### src/rtl/uart_tx_rr_sched.sv
// Round-robin arbiter feeding one UART transmit engine from NUM_REQ byte streams.
// A grant lasts one whole packet; an idle gap and a per-byte watchdog follow it.
module uart_tx_rr_sched #(
  parameter int NUM_REQ      = 4,
  parameter int TIMEOUT_BITS = 16
) (
  input  logic                   sys_clk_i,
  input  logic                   rst_n_i,
  input  logic [NUM_REQ-1:0]     req_valid_i,
  input  logic [8*NUM_REQ-1:0]   req_data_i,
  input  logic [NUM_REQ-1:0]     req_last_i,
  output logic [NUM_REQ-1:0]     req_ready_o,
  input  logic [15:0]            baud_cnt_max,
  input  logic [3:0]             gap_bits_i,
  output logic                   tx_start_o,
  output logic [7:0]             tx_data_o,
  input  logic                   tx_done_i,
  output logic [NUM_REQ-1:0]     grant_o,
  output logic                   busy_o,
  output logic                   timeout_o
);

  localparam int IW = (NUM_REQ > 1) ? $clog2(NUM_REQ) : 1;

  typedef enum logic [2:0] {S_IDLE, S_LOAD, S_WAIT_DONE, S_HOLD, S_GAP} state_t;

  state_t                  r_state, w_state_nxt;
  logic [IW-1:0]           r_ptr, r_gidx;
  logic [NUM_REQ-1:0]      r_grant;
  logic [7:0]              r_data;
  logic                    r_last;
  logic [19:0]             r_wd, r_gap_cnt, r_gap_lim;

  logic [NUM_REQ-1:0][7:0] w_bytes;
  logic [IW:0]             w_sum;
  logic [IW-1:0]           w_pick;
  logic                    w_pick_ok;
  logic [NUM_REQ-1:0]      w_pick_oh;
  logic                    w_gvalid, w_glast;
  logic [7:0]              w_gbyte;
  logic [19:0]             w_bcm, w_wd_lim, w_gap_lim;
  logic                    w_wd_hit, w_gap_done;
  logic                    w_take, w_load, w_fin, w_release, w_timeout;

  assign w_bytes = req_data_i;

  // Scan ptr+1, ptr+2, ... with wraparound; first valid requester wins.
  always_comb begin
    w_pick_ok = 1'b0;
    w_pick    = '0;
    w_sum     = '0;
    w_pick_oh = '0;
    for (int i = 1; i <= NUM_REQ; i++) begin
      w_sum = {1'b0, r_ptr} + (IW+1)'(i);
      if (w_sum >= (IW+1)'(NUM_REQ)) w_sum = w_sum - (IW+1)'(NUM_REQ);
      if (!w_pick_ok && req_valid_i[w_sum[IW-1:0]]) begin
        w_pick_ok = 1'b1;
        w_pick    = w_sum[IW-1:0];
      end
    end
    for (int k = 0; k < NUM_REQ; k++) w_pick_oh[k] = (w_pick == IW'(k));
  end

  assign w_gvalid = |(req_valid_i & r_grant);
  assign w_glast  = |(req_last_i & r_grant);
  assign w_gbyte  = w_bytes[r_gidx];

  assign w_bcm      = (baud_cnt_max == 16'd0) ? 20'd1 : {4'd0, baud_cnt_max};
  assign w_wd_lim   = 20'(TIMEOUT_BITS) * w_bcm;
  assign w_gap_lim  = {16'd0, gap_bits_i} * w_bcm;
  assign w_wd_hit   = (r_wd + 20'd1) >= w_wd_lim;
  assign w_gap_done = (r_gap_cnt + 20'd1) >= r_gap_lim;

  always_ff @(posedge sys_clk_i or negedge rst_n_i) begin
    if (!rst_n_i) r_state <= S_IDLE;
    else          r_state <= w_state_nxt;
  end

  always_comb begin
    w_state_nxt = r_state;
    w_take      = 1'b0;
    w_load      = 1'b0;
    w_fin       = 1'b0;
    w_timeout   = 1'b0;
    w_release   = 1'b0;
    case (r_state)
      S_IDLE: begin
        if (w_pick_ok) begin
          w_take      = 1'b1;
          w_state_nxt = S_LOAD;
        end
      end
      S_LOAD: w_state_nxt = S_WAIT_DONE;
      S_WAIT_DONE: begin
        // The watchdog wins over a done arriving in the same cycle.
        if (w_wd_hit) begin
          w_timeout = 1'b1;
          w_fin     = 1'b1;
        end else if (tx_done_i) begin
          if (r_last) begin
            w_fin = 1'b1;
          end else if (w_gvalid) begin
            w_load      = 1'b1;
            w_state_nxt = S_LOAD;
          end else begin
            w_state_nxt = S_HOLD;
          end
        end
      end
      S_HOLD: begin
        if (w_wd_hit) begin
          w_timeout = 1'b1;
          w_fin     = 1'b1;
        end else if (w_gvalid) begin
          w_load      = 1'b1;
          w_state_nxt = S_LOAD;
        end
      end
      S_GAP: begin
        if (w_gap_done) begin
          w_release   = 1'b1;
          w_state_nxt = S_IDLE;
        end
      end
      default: w_state_nxt = S_IDLE;
    endcase
    // A zero-length gap skips GAP entirely so the next grant comes one cycle sooner.
    if (w_fin) begin
      if (w_gap_lim == 20'd0) begin
        w_release   = 1'b1;
        w_state_nxt = S_IDLE;
      end else begin
        w_state_nxt = S_GAP;
      end
    end
  end

  always_ff @(posedge sys_clk_i or negedge rst_n_i) begin
    if (!rst_n_i) begin
      r_ptr     <= IW'(NUM_REQ-1);
      r_gidx    <= '0;
      r_grant   <= '0;
      r_data    <= '0;
      r_last    <= 1'b0;
      r_wd      <= '0;
      r_gap_cnt <= '0;
      r_gap_lim <= '0;
    end else begin
      if (w_take) begin
        r_grant <= w_pick_oh;
        r_gidx  <= w_pick;
        r_ptr   <= w_pick;
        r_data  <= w_bytes[w_pick];
      end
      if (w_load) r_data <= w_gbyte;
      case (r_state)
        S_LOAD: begin
          r_last <= w_glast;
          r_wd   <= '0;
        end
        S_WAIT_DONE, S_HOLD: r_wd      <= r_wd + 20'd1;
        S_GAP:               r_gap_cnt <= r_gap_cnt + 20'd1;
        default: ;
      endcase
      if (w_fin) begin
        r_gap_lim <= w_gap_lim;
        r_gap_cnt <= '0;
      end
      if (w_release) r_grant <= '0;
    end
  end

  assign tx_start_o  = (r_state == S_LOAD);
  assign req_ready_o = (r_state == S_LOAD) ? r_grant : '0;
  assign tx_data_o   = r_data;
  assign grant_o     = r_grant;
  assign busy_o      = (r_state != S_IDLE);
  assign timeout_o   = w_timeout;

endmodule

### config.mk
export PLATFORM = ihp-sg13g2
export DESIGN_NAME = uart_tx_rr_sched
export DESIGN_NICKNAME = d
export VERILOG_FILES = /design/src/rtl/uart_tx_rr_sched.sv
export SDC_FILE = /design/constraint.sdc
export NUM_CORES = 1
export LEC_CHECK = 0
export ABC_AREA = 1
export CAP_MARGIN = 20
export CORE_ASPECT_RATIO = 1.1
export CORE_MARGIN = 20
export CORE_UTILIZATION = 65
export CTS_CLUSTER_DIAMETER = 80
export DETAILED_ROUTE_END_ITERATION = 10
export DONT_BUFFER_PORTS = 1
export PLACE_DENSITY = 0.88
export SLEW_MARGIN = 5
export SYNTH_ARGS = -nofsm -noshare
export SYNTH_HDL_FRONTEND = slang
export SYNTH_SLANG_ARGS = --single-unit
### constraint.sdc
create_clock -name sys_clk_i -period 3.6 [get_ports sys_clk_i]
set_input_delay 0.54 -clock sys_clk_i [delete_from_list [all_inputs] [get_ports sys_clk_i]]
set_output_delay 0.54 -clock sys_clk_i [all_outputs]
set_load 0.03 [all_outputs]
==> out/results.ini, run 1 <==
[synthesis]
synth_area_um2=12860
synth_cell_types=30
synthCells=1104
yosys-top-cells-area=dfrbpq_1 30%, nand2_1 14%, nor2_1 6.9%
yosysWarnings=1
yosysSeqAreaShare_pct=30.47
yosys_register_bits=80
synth_fp_nets=1167
avgSynthCellArea_um2=11.65
synth_top_area_share_pct=30.47
synth_top_cell_by_area=dfrbpq_1

[die]
ioPinCount=82
die_x_um=174.1
coreArea_um2=19240
die_y_um=187.5
die_area_um2=32650
rows=38
start_util_pct=66.86
taps=0

[final_layout]
mostFrequentLayoutCell=nand2_1
drive_above_1_share_pct=5.995
antennaDiodeCount=0
multi_input_area_um2=7550
num-fill-cells=1002
layout_common_cells=254 x nand2_1, 158 x inv_1, 122 x nor2_1
area_growth_pct=3.428
fin_cells=1101
nets=1166
final-seq-area_um2=3919

[global_routing]
grt_max_degree=81
grt_pass1_vias=6418
antenna_found_initial=0
grt.overflow.total=0
track_usage_pct=9.666
grt_pass1_wl_mm=38.38

[sta]
hold_violations=0
fanout_violations=1
hold_ws_ps=298.7
relSlewSlack_pct=74.99
skew_ps=8.981
slew_viol_final=0
setup_tns_ps=0
min_period_ps=3134
fmax_mhz=319.0
rsz0062_at_grt=false
setup_viol=0
finalCritPeriodShare_pct=87.06
max_slew.worst_pin.slew_ps=627.0

[place]
dp.cells=1084
post-dp-hpwl_mm=18.15
numPortBuffers=0
place_congestion=0.5605

[worst_setup_path]
crit_arrival_ps=2590
crit_type=register to primary output
cp-startpoint=r_wd[1]$_DFFE_PN0P_
cp.depth=23
crit-reg2reg-launch=r_wd[1]$_DFFE_PN0P_
path_delay_family=simple AND/OR/NAND/NOR gates
worst-r2r-cell-count=28
crit_top_cell=nand2_2
worstSetupEndpointType=primary output
startpoint_type=register
reg2reg_to=r_gap_cnt[12]$_DFFE_PN0P_
r2r_setup_slack_ps=520
required_ps=3060
max_stage_delay_ps=210
crit_path_cell_trace=nand2_2 -> nor2_2 -> nand2_2 -> nor2_2 -> nand2_2 -> nor2_2 -> nand2_2 -> nor3_2 -> nand2_2 -> nor2_2 -> nand2_2 -> nor2_2 -> nand2_2 -> nor2_2 -> nand2_2 -> nor2_2 -> xor2_1 -> inv_1 -> a22oi_1 -> nand2_1 -> nand2_1 -> nand3_1 -> inv_1
crit_buf_inv=2
slowest_stage=dfrbpq_1
crit_fanout=4

[clock_tree]
root_buffer=buf_8
ctsHtreeMaxLevel=4
cts_sinks=80
clockBufferDepth=2
cts_resized=0
post-cts-setup-buffer-count=0
cts_tree=built
path_clk_slew_ps=30
cts_buffers=17
clkLatencyLatePin_ps=300
hold_buffers=0

[min_path]
min_from=r_wd[19]$_DFFE_PN0P_
hold_depth=2
min_to=r_wd[19]$_DFFE_PN0P_
hold_class=register to register

[drt]
vias_per_cell=6.161
drtIter0Drc=415
first_pass_iters=5
ant_nets=0
wl_per_cell_um=21.16
route.metal4.wl_mm=1.254
vias=6783
wl_metal3_mm=9.857
wirelength_mm=23.29
drc=0
metal2_length_mm=12.16

[power_and_ir_drop]
power_density_nw_per_um2=184.4
ir_drop_mv=4.714
finalPower_w=0.002454
p_leak_nw=434.8

[outcome]
violations=max-fanout violations
status=finished with violations

[run]
max_cap_violations=0

## kinds of logic after synthesis
family	Yosys count	synth area share (%)
compound gates	212	16.09
xor+xnor	102	11.51
buf+inv	209	10.83
flops	80	30.47
mux	1	0.1411
simple gates	500	30.95
## layer usage
layer | GRT usage (%) | part of all wire (%)
Metal5 | 0 | 0.094
Metal2 | 25.10 | 52
Metal4 | 0.2596 | 5.4
Metal3 | 14.56 | 42
## stage by stage
| stage | worst slack, ps | instance area, µm² | utilization, % |
|---|---|---|---|
| after global placement | 582.6 | 12550 | 65.26 |
| after global routing | 196.6 | 13300 | 69.16 |
| after CTS | 462.5 | 13300 | 69.16 |
| final | 465.7 | 13300 | 69.16 |
| after detailed placement | 557.3 | 12550 | 65.26 |
| after floorplan | 963.0 | 12860 | - |
## cells in the mapped netlist, drive strengths merged
library cell and n:
inv 162, o21ai 85, a21oi 76, and2 5
xnor2 61, a221oi 13, nand3 22, mux2 1
a21o 4, nor4 2, buf 47, dfrbpq 80
nand4 5, or2 1, xor2 41, nor3 12
nor2 137, nor2b 15, nand2b 21, a22oi 34
nand3b 2, nand2 278
## worst max-delay path by stage
stage | slack, ps | to
floorplan | 960 | grant_o[0]$_DFFE_PN0P_
global placement | 580 | r_gap_cnt[12]$_DFFE_PN0P_
detailed placement | 560 | r_gap_cnt[12]$_DFFE_PN0P_
CTS | 460 | timeout_o
global route | 200 | timeout_o
finish | 470 | timeout_o
## worst reg2reg max path, delay by kind of cell (launching register included)
kind                      cells  stage delay [ps]
AOI/OAI and AO/OA             2              190
xor gates and xnor gates      1              130
buffers and inverters         3              430
DFF                           1              210
and+or+nand+nor              22             1980
## flip-flops by register name, summed over array words and instances, names as in the netlist
| signal | cells |
|---|---|
| grant_o | 4 |
| r_gap_lim | 20 |
| r_state | 3 |
| r_wd | 20 |
| r_gap_cnt | 20 |
| r_last | 1 |
| r_ptr | 2 |
| r_gidx | 2 |
| tx_data_o | 8 |
## power breakdown
part           total [W]  switching (W)  internal [W]
combinational   0.000346       0.000210      0.000136
clock           0.000943       0.000279      0.000664
sequential       0.00116              0       0.00116
total            0.00245       0.000489       0.00196
## area by class of cell
type / count / share of cell area, %
inverter: 162 / 6.683
multi-input combinational: 815 / 56.75
clock buffer: 17 / 5.633
timing repair buffer: 27 / 1.473
sequential: 80 / 29.46
No activity file was read; power rests on OpenSTA's default activity.
==> run 2, diff against run 1 <==
--- a/config.mk
+++ b/config.mk
@@ -9,11 +9,12 @@
 export CAP_MARGIN = 20
 export CORE_ASPECT_RATIO = 1.1
 export CORE_MARGIN = 20
-export CORE_UTILIZATION = 65
+export CORE_UTILIZATION = 44
 export CTS_CLUSTER_DIAMETER = 80
 export DETAILED_ROUTE_END_ITERATION = 10
 export DONT_BUFFER_PORTS = 1
-export PLACE_DENSITY = 0.88
+export GPL_TIMING_DRIVEN = 0
+export PLACE_DENSITY = 0.64
 export SLEW_MARGIN = 5
 export SYNTH_ARGS = -nofsm -noshare
 export SYNTH_HDL_FRONTEND = slang
==> run 2 against run 1 <==
- total power increased by 1.4%
- critical endpoint is now r_gap_cnt[12]$_DFFE_PN0P_
- largest power group unchanged
- design area increased by 3.8%
- the run still ends with max-fanout violations unresolved
- non-clock buffer count increased by 48
==> out/results.ini, run 2 (synthesis gave the netlist of run 1 again) <==
[outcome]
status=finished with violations  ; unchanged
violations=max-fanout violations  ; unchanged

[drt]
drtIter0Drc=273  ; was 415
wl_per_cell_um=21.44  ; was 21.16 µm
wirelength_mm=24.64  ; was 23.29 mm
ant_nets=0  ; unchanged
vias_per_cell=5.761  ; was 6.161
vias=6619  ; was 6783
first_pass_iters=4  ; was 5
drc=0  ; unchanged

[power_and_ir_drop]
cellInternalPower_w=0.001974  ; was 0.001964 W
power_density_nw_per_um2=180.1  ; was 184.4 nW/µm²
pwr-share-seq_pct=46.8  ; was 47.5%
combPwrFrac_pct=15.0  ; was 14.1%
p_clk_share_pct=38.2  ; was 38.4%
p_switching_w=0.0005130  ; was 0.0004889 W
p_sw_share_pct=20.62  ; was 19.93%
p_leak_nw=952.1  ; was 434.8 nW
ir_drop_mv=15.57  ; was 4.714 mV

[worst_setup_path]
crit_fanout=8  ; was 4
path_delay_family=simple AND/OR/NAND/NOR gates  ; unchanged
cp.depth=30  ; was 23
crit_arrival_ps=3400  ; was 2590 ps
max_stage_delay_ps=210  ; about the same
startpoint_type=register  ; unchanged
crit_type=register to register  ; was register to primary output
slowest_stage=dfrbpq_1  ; unchanged
required_ps=3760  ; was 3060 ps
crit_buf_inv=5  ; was 2
crit_top_cell=nand2_2  ; unchanged
worstSetupEndpointType=register  ; was primary output
worst-r2r-cell-count=30  ; was 28

[final_layout]
layout_common_cells=254 x nand2_1, 158 x inv_1, 122 x nor2_1  ; unchanged
reg_top3=r_gap_cnt: 20 flops, r_gap_lim: 20 flops, r_wd: 20 flops  ; unchanged
fin_util_pct=48.83  ; was 69.16%
stdcell_area_um2=13810  ; was 13300 µm²
num-fill-cells=1803  ; was 1002
drive_above_1_share_pct=7.746  ; was 5.995%
area_growth_pct=7.406  ; was 3.428%
mostFrequentLayoutCell=nand2_1  ; unchanged
antennaDiodeCount=0  ; unchanged
nets=1214  ; was 1166

[clock_tree]
ctsHtreeMaxLevel=4  ; unchanged
root_buffer=buf_8  ; unchanged
cts_sinks=80  ; unchanged
clockBufferDepth=2  ; unchanged
cts_tree=built  ; unchanged
post-cts-setup-buffer-count=0  ; unchanged
cts_resized=0  ; unchanged
path_clk_slew_ps=30  ; about the same
clkLatencyLatePin_ps=300  ; about the same
cts_buffers=17  ; unchanged
hold_buffers=0  ; unchanged

[place]
post-dp-hpwl_mm=19.86  ; was 18.15 mm
place_congestion=0.5474  ; was 0.5605
numPortBuffers=0  ; unchanged
placed_cell_area_um2=13070  ; was 12550 µm²

[global_routing]
track_usage_pct=7.508  ; was 9.666%
grt_pass1_vias=6639  ; was 6418
antenna_found_initial=0  ; unchanged
grt_max_degree=81  ; unchanged
grt_pass1_wl_mm=39.80  ; was 38.38 mm
grt.overflow.total=0  ; unchanged

[run]
max_cap_violations=0  ; unchanged

[sta]
max_slew.worst_pin.slew_ps=595.8  ; was 627.0 ps
skew_ps=5.509  ; was 8.981 ps
setup_tns_ps=0  ; unchanged
fanout_violations=1  ; unchanged
slew_viol_final=0  ; unchanged
setup_viol=0  ; unchanged
fmax_mhz=308.1  ; was 319.0 MHz
rsz0062_at_grt=false  ; unchanged
relSlewSlack_pct=76.24  ; was 74.99%
finalCritPeriodShare_pct=90.15  ; was 87.06%
hold_violations=0  ; unchanged
min_period_ps=3245  ; was 3134 ps

[min_path]
hold_depth=2  ; unchanged
hold_class=register to register  ; unchanged

[die]
rows=46  ; was 38
start_util_pct=45.46  ; was 66.86%
die_x_um=203.0  ; was 174.1 µm
ioPinCount=82  ; unchanged
taps=0  ; unchanged
die_y_um=219.3  ; was 187.5 µm
die_area_um2=44530  ; was 32650 µm²
coreArea_um2=28290  ; was 19240 µm²

run 2: final cells by class:
type | instances | area, µm² | area share, %
Buffer | 47 | 504.4 | 3.651
Clock buffer | 17 | 749.3 | 5.424
Inverter | 162 | 889.1 | 6.436
Multi-Input combinational cell | 815 | 7550 | 54.65
Sequential cell | 80 | 3919 | 28.37
Timing Repair Buffer | 28 | 203.2 | 1.471
run 2: metrics by stage:
| step | setup slack, ps | total power, W | instances | hold slack [ps] |
|---|---|---|---|---|
| 2_1_floorplan | 963.0 | 0.001485 | 1104 | 267.9 |
| 3_3_place_gp | 518.5 | 0.001540 | 1104 | 278.3 |
| 3_5_place_dp | 373.0 | 0.001546 | 1132 | 288.7 |
| 4_1_cts | 351.4 | 0.002507 | 1149 | 292.1 |
| 5_1_grt | 17.61 | 0.002587 | 1149 | 300.2 |
| 6_report | 354.8 | 0.002488 | 1149 | 294.3 |
run 2: path summary, 6_finish.rpt:
| check | slack [ps] | startpoint | endpoint |
|---|---|---|---|
| max | 350 | r_wd[1]$_DFFE_PN0P_ | r_gap_cnt[12]$_DFFE_PN0P_ |
| min | 290 | r_wd[19]$_DFFE_PN0P_ | r_wd[19]$_DFFE_PN0P_ |
| max reg2reg | 350 | r_wd[1]$_DFFE_PN0P_ | r_gap_cnt[12]$_DFFE_PN0P_ |
| min reg2reg | 290 | r_wd[19]$_DFFE_PN0P_ | r_wd[19]$_DFFE_PN0P_ |
| max in group asynchronous | 3170 | rst_n_i | r_wd[17]$_DFFE_PN0P_ |
| min in group asynchronous | 360 | rst_n_i | r_gap_cnt[11]$_DFFE_PN0P_ |
run 2: routing by layer:
metal | share of wire (%) | global-route usage [%] | wire length [µm] | vias to the layer above
Metal3 | 45 | 12.56 | 11090 | 77
Metal5 | 0 | 0 | 0 | -
Metal4 | 1.4 | 0 | 351 | 0
Metal1 | - | - | - | 3631
Metal2 | 54 | 18.08 | 13190 | 2911
run 2: power by group through the flow:
stage / Sequential [W] / Clock [W] / Combinational (W)
3_5_place_dp: 0.00117 / 0 / 0.000373
3_3_place_gp: 0.00117 / 0 / 0.000366
4_1_cts: 0.00116 / 0.000970 / 0.000374
2_1_floorplan: 0.00117 / 0 / 0.000310
6_report: 0.00116 / 0.000951 / 0.000373
5_1_grt: 0.00116 / 0.00100 / 0.000423
run 2: worst min-delay path, cell delays in order, from the launching register on:
cell and delay [ps]:
dfrbpq_1 180, nand2_1 40, o21ai_1 40
==> run 3, diff against run 2 <==
--- a/config.mk
+++ b/config.mk
@@ -6,15 +6,15 @@
 export NUM_CORES = 1
 export LEC_CHECK = 0
 export ABC_AREA = 1
+export BUFFER_PORTS_ARGS = -buffer_cell sg13g2_buf_4
 export CAP_MARGIN = 20
-export CORE_ASPECT_RATIO = 1.1
+export CORE_ASPECT_RATIO = 1.25
 export CORE_MARGIN = 20
-export CORE_UTILIZATION = 44
+export CORE_UTILIZATION = 30
 export CTS_CLUSTER_DIAMETER = 80
 export DETAILED_ROUTE_END_ITERATION = 10
-export DONT_BUFFER_PORTS = 1
 export GPL_TIMING_DRIVEN = 0
-export PLACE_DENSITY = 0.64
+export PLACE_DENSITY = 0.51
 export SLEW_MARGIN = 5
 export SYNTH_ARGS = -nofsm -noshare
 export SYNTH_HDL_FRONTEND = slang
==> run 3 against run 2 <==
- the flow still finishes with violations (max-fanout violations)
- design area grew 7.3%
- sequential share of layout area shrank 1.9 points
- final cell count is 6.6% higher
- non-clock buffer count grew 76
- clock power is 2% higher
- die area increased by 37%
- global-route usage is 1.0 points lower
- combinational power grew 14%
- critical path depth shrank 6
- sequential power hardly changed
- hold slack improved by 4.6 ps
- highest routed layer unchanged
==> out/results.ini, run 3 (synthesis gave the netlist of run 1 again) <==
[clock_tree]
post-cts-setup-buffer-count=0  ; unchanged
cts_buffers=17  ; unchanged
hold_buffers=0  ; unchanged
cts_sinks=80  ; unchanged
cts_resized=0  ; unchanged
clkLatencyLatePin_ps=300  ; about the same
clockBufferDepth=2  ; unchanged
cts_tree=built  ; unchanged
ctsHtreeMaxLevel=4  ; unchanged
root_buffer=buf_8  ; unchanged
path_clk_slew_ps=30  ; about the same

[worst_setup_path]
crit_top_cell=nand2_2  ; unchanged
crit_path_cell_trace=nand2_2 -> nor2_2 -> nand2_2 -> nor2_2 -> nand2_2 -> nor2_2 -> nand2_2 -> nor3_2 -> nand2_2 -> nor2_2 -> nand2_2 -> nor2_2 -> nand2_2 -> nor2_2 -> nand2_2 -> nor2_2 -> xor2_1 -> inv_1 -> a22oi_1 -> nand2_1 -> nand2_1 -> nand3_1 -> inv_1 -> buf_4
worst-r2r-cell-count=29  ; was 30
slowest_stage=dfrbpq_1  ; unchanged
crit-reg2reg-launch=r_wd[1]$_DFFE_PN0P_  ; unchanged
reg2reg_to=r_gap_lim[19]$_DFFE_PN0P_  ; was r_gap_cnt[12]$_DFFE_PN0P_
crit_type=register to primary output  ; was register to register
max_stage_delay_ps=200  ; was 210 ps
r2r_setup_slack_ps=470  ; was 350 ps
startpoint_type=register  ; unchanged
crit_buf_inv=3  ; was 5
crit_fanout=4  ; was 8
path_delay_family=simple AND/OR/NAND/NOR gates  ; unchanged
required_ps=3060  ; was 3760 ps
crit_arrival_ps=2600  ; was 3400 ps
worstSetupEndpointType=primary output  ; was register

[sta]
fin_ws_ps=461.6  ; was 354.8 ps
hold_ws_ps=298.9  ; was 294.3 ps
setup_tns_ps=0  ; unchanged
fmax_mhz=318.6  ; was 308.1 MHz
min_period_ps=3138  ; was 3245 ps
skew_ps=4.501  ; was 5.509 ps
setup_viol=0  ; unchanged
finalCritPeriodShare_pct=87.18  ; was 90.15%
max_slew.worst_pin.slew_ps=303.5  ; was 595.8 ps
fanout_violations=1  ; unchanged
hold_violations=0  ; unchanged
rsz0062_at_grt=false  ; unchanged
slew_viol_final=0  ; unchanged
relSlewSlack_pct=87.90  ; was 76.24%

[outcome]
violations=max-fanout violations  ; unchanged
status=finished with violations  ; unchanged

[die]
ioPinCount=82  ; unchanged
taps=0  ; unchanged
die_area_um2=61140  ; was 44530 µm²
die_y_um=271.5  ; was 219.3 µm
rows=60  ; was 46
die_x_um=225.2  ; was 203.0 µm
start_util_pct=30.69  ; was 45.46%
coreArea_um2=41910  ; was 28290 µm²

[power_and_ir_drop]
ir_drop_mv=4.637  ; was 15.57 mV
p_sw_share_pct=21.83  ; was 20.62%
p_clk_share_pct=37.9  ; was 38.2%
pwr-share-seq_pct=45.5  ; was 46.8%
combPwrFrac_pct=16.6  ; was 15.0%
p_leak_nw=1753  ; was 952.1 nW
p_switching_w=0.0005583  ; was 0.0005130 W
power_density_nw_per_um2=172.6  ; was 180.1 nW/µm²
cellInternalPower_w=0.001998  ; was 0.001974 W

[final_layout]
nets=1290  ; was 1214
mostFrequentLayoutCell=nand2_1  ; unchanged
reg_top3=r_gap_cnt: 20 flops, r_gap_lim: 20 flops, r_wd: 20 flops  ; unchanged
layout_common_cells=254 x nand2_1, 158 x inv_1, 122 x nor2_1  ; unchanged
drive_above_1_share_pct=12.65  ; was 7.746%
stdcell_area_um2=14820  ; was 13810 µm²
antennaDiodeCount=0  ; unchanged
area_growth_pct=15.25  ; was 7.406%

[drt]
ant_nets=0  ; unchanged
vias=7067  ; was 6619
wl_metal3_mm=12.76  ; was 11.09 mm
drtIter0Drc=307  ; was 273
wirelength_mm=29.08  ; was 24.64 mm
vias_per_cell=5.769  ; was 5.761
metal2_length_mm=15.61  ; was 13.19 mm
drc=0  ; unchanged
wl_per_cell_um=23.74  ; was 21.44 µm
route.metal4.wl_um=708  ; was 351 µm
first_pass_iters=4  ; unchanged

[global_routing]
grt_pass1_wl_mm=45.81  ; was 39.80 mm
antenna_found_initial=0  ; unchanged
grt.overflow.total=0  ; unchanged
grt_max_degree=17  ; was 81
track_usage_pct=6.474  ; was 7.508%
grt_pass1_vias=7151  ; was 6639

[place]
post-place-ws_ps=246.1  ; was 373.0 ps
placed_cell_area_um2=14070  ; was 13070 µm²
numPortBuffers=62  ; was 0
post-dp-hpwl_mm=24.00  ; was 19.86 mm
place_congestion=0.5435  ; was 0.5474

[min_path]
min_to=r_wd[3]$_DFFE_PN0P_  ; was r_wd[19]$_DFFE_PN0P_
hold_depth=2  ; unchanged
hold_class=register to register  ; unchanged
min_from=r_wd[3]$_DFFE_PN0P_  ; was r_wd[19]$_DFFE_PN0P_

[run]
max_cap_violations=0  ; unchanged

run 3: worst max path at each step:
| stage | startpoint | to | slack [ps] | cells after the start |
|---|---|---|---|---|
| after CTS | r_wd[1]$_DFFE_PN0P_ | r_gap_cnt[11]$_DFFE_PN0P_ | 230 | 30 |
| after floorplan | gap_bits_i[2] | grant_o[0]$_DFFE_PN0P_ | 960 | 24 |
| after detailed placement | r_wd[1]$_DFFE_PN0P_ | r_gap_cnt[7]$_DFFE_PN0P_ | 250 | 30 |
| final | r_wd[1]$_DFFE_PN0P_ | timeout_o | 460 | 24 |
| after global routing | r_wd[1]$_DFFE_PN0P_ | r_gap_cnt[11]$_DFFE_PN0P_ | 70 | 30 |
| after global placement | baud_cnt_max[10] | grant_o[2]$_DFFE_PN0P_ | 370 | 31 |
run 3: worst register-to-register path: cells and delay by family (launching register included):
family,cells,stage delay [ps]
simple gates,21,1890
flops,1,200
xor+xnor,1,130
compound gates,2,130
buf+inv,5,660
run 3: metal layers:
layer,GRT usage [%],vias up,share of wire (%)
Metal1,-,3780,-
Metal2,16.32,3171,54
Metal3,10.23,116,44
Metal4,0.05058,0,2.4
Metal5,0,-,0
run 3: per-stage QoR:
step / total power [W] / cells / utilization [%]
detailed placement: 0.001601 / 1208 / 33.56
finish: 0.002558 / 1225 / 35.37
floorplan: 0.001485 / 1104 / -
global route: 0.002671 / 1225 / 35.37
CTS: 0.002584 / 1225 / 35.35
global placement: 0.001590 / 1166 / 32.84
run 3: layout make-up:
type | count | area, µm²
repair buffers | 104 | 1212
fillers | 2838 | 27090
inverters | 162 | 889.1
plain buffers | 47 | 504.4
flip-flops and latches | 80 | 3919
multi-input cells | 815 | 7550
clock buffers | 17 | 749.3
run 3: power by group through the flow:
stage          clock network [W]  registers, W  logic, W
2_1_floorplan                  0       0.00117  0.000310
4_1_cts                 0.000992       0.00116  0.000428
5_1_grt                  0.00103       0.00116  0.000480
3_5_place_dp                   0       0.00117  0.000427
3_3_place_gp                   0       0.00117  0.000416
6_report                0.000969       0.00116  0.000425
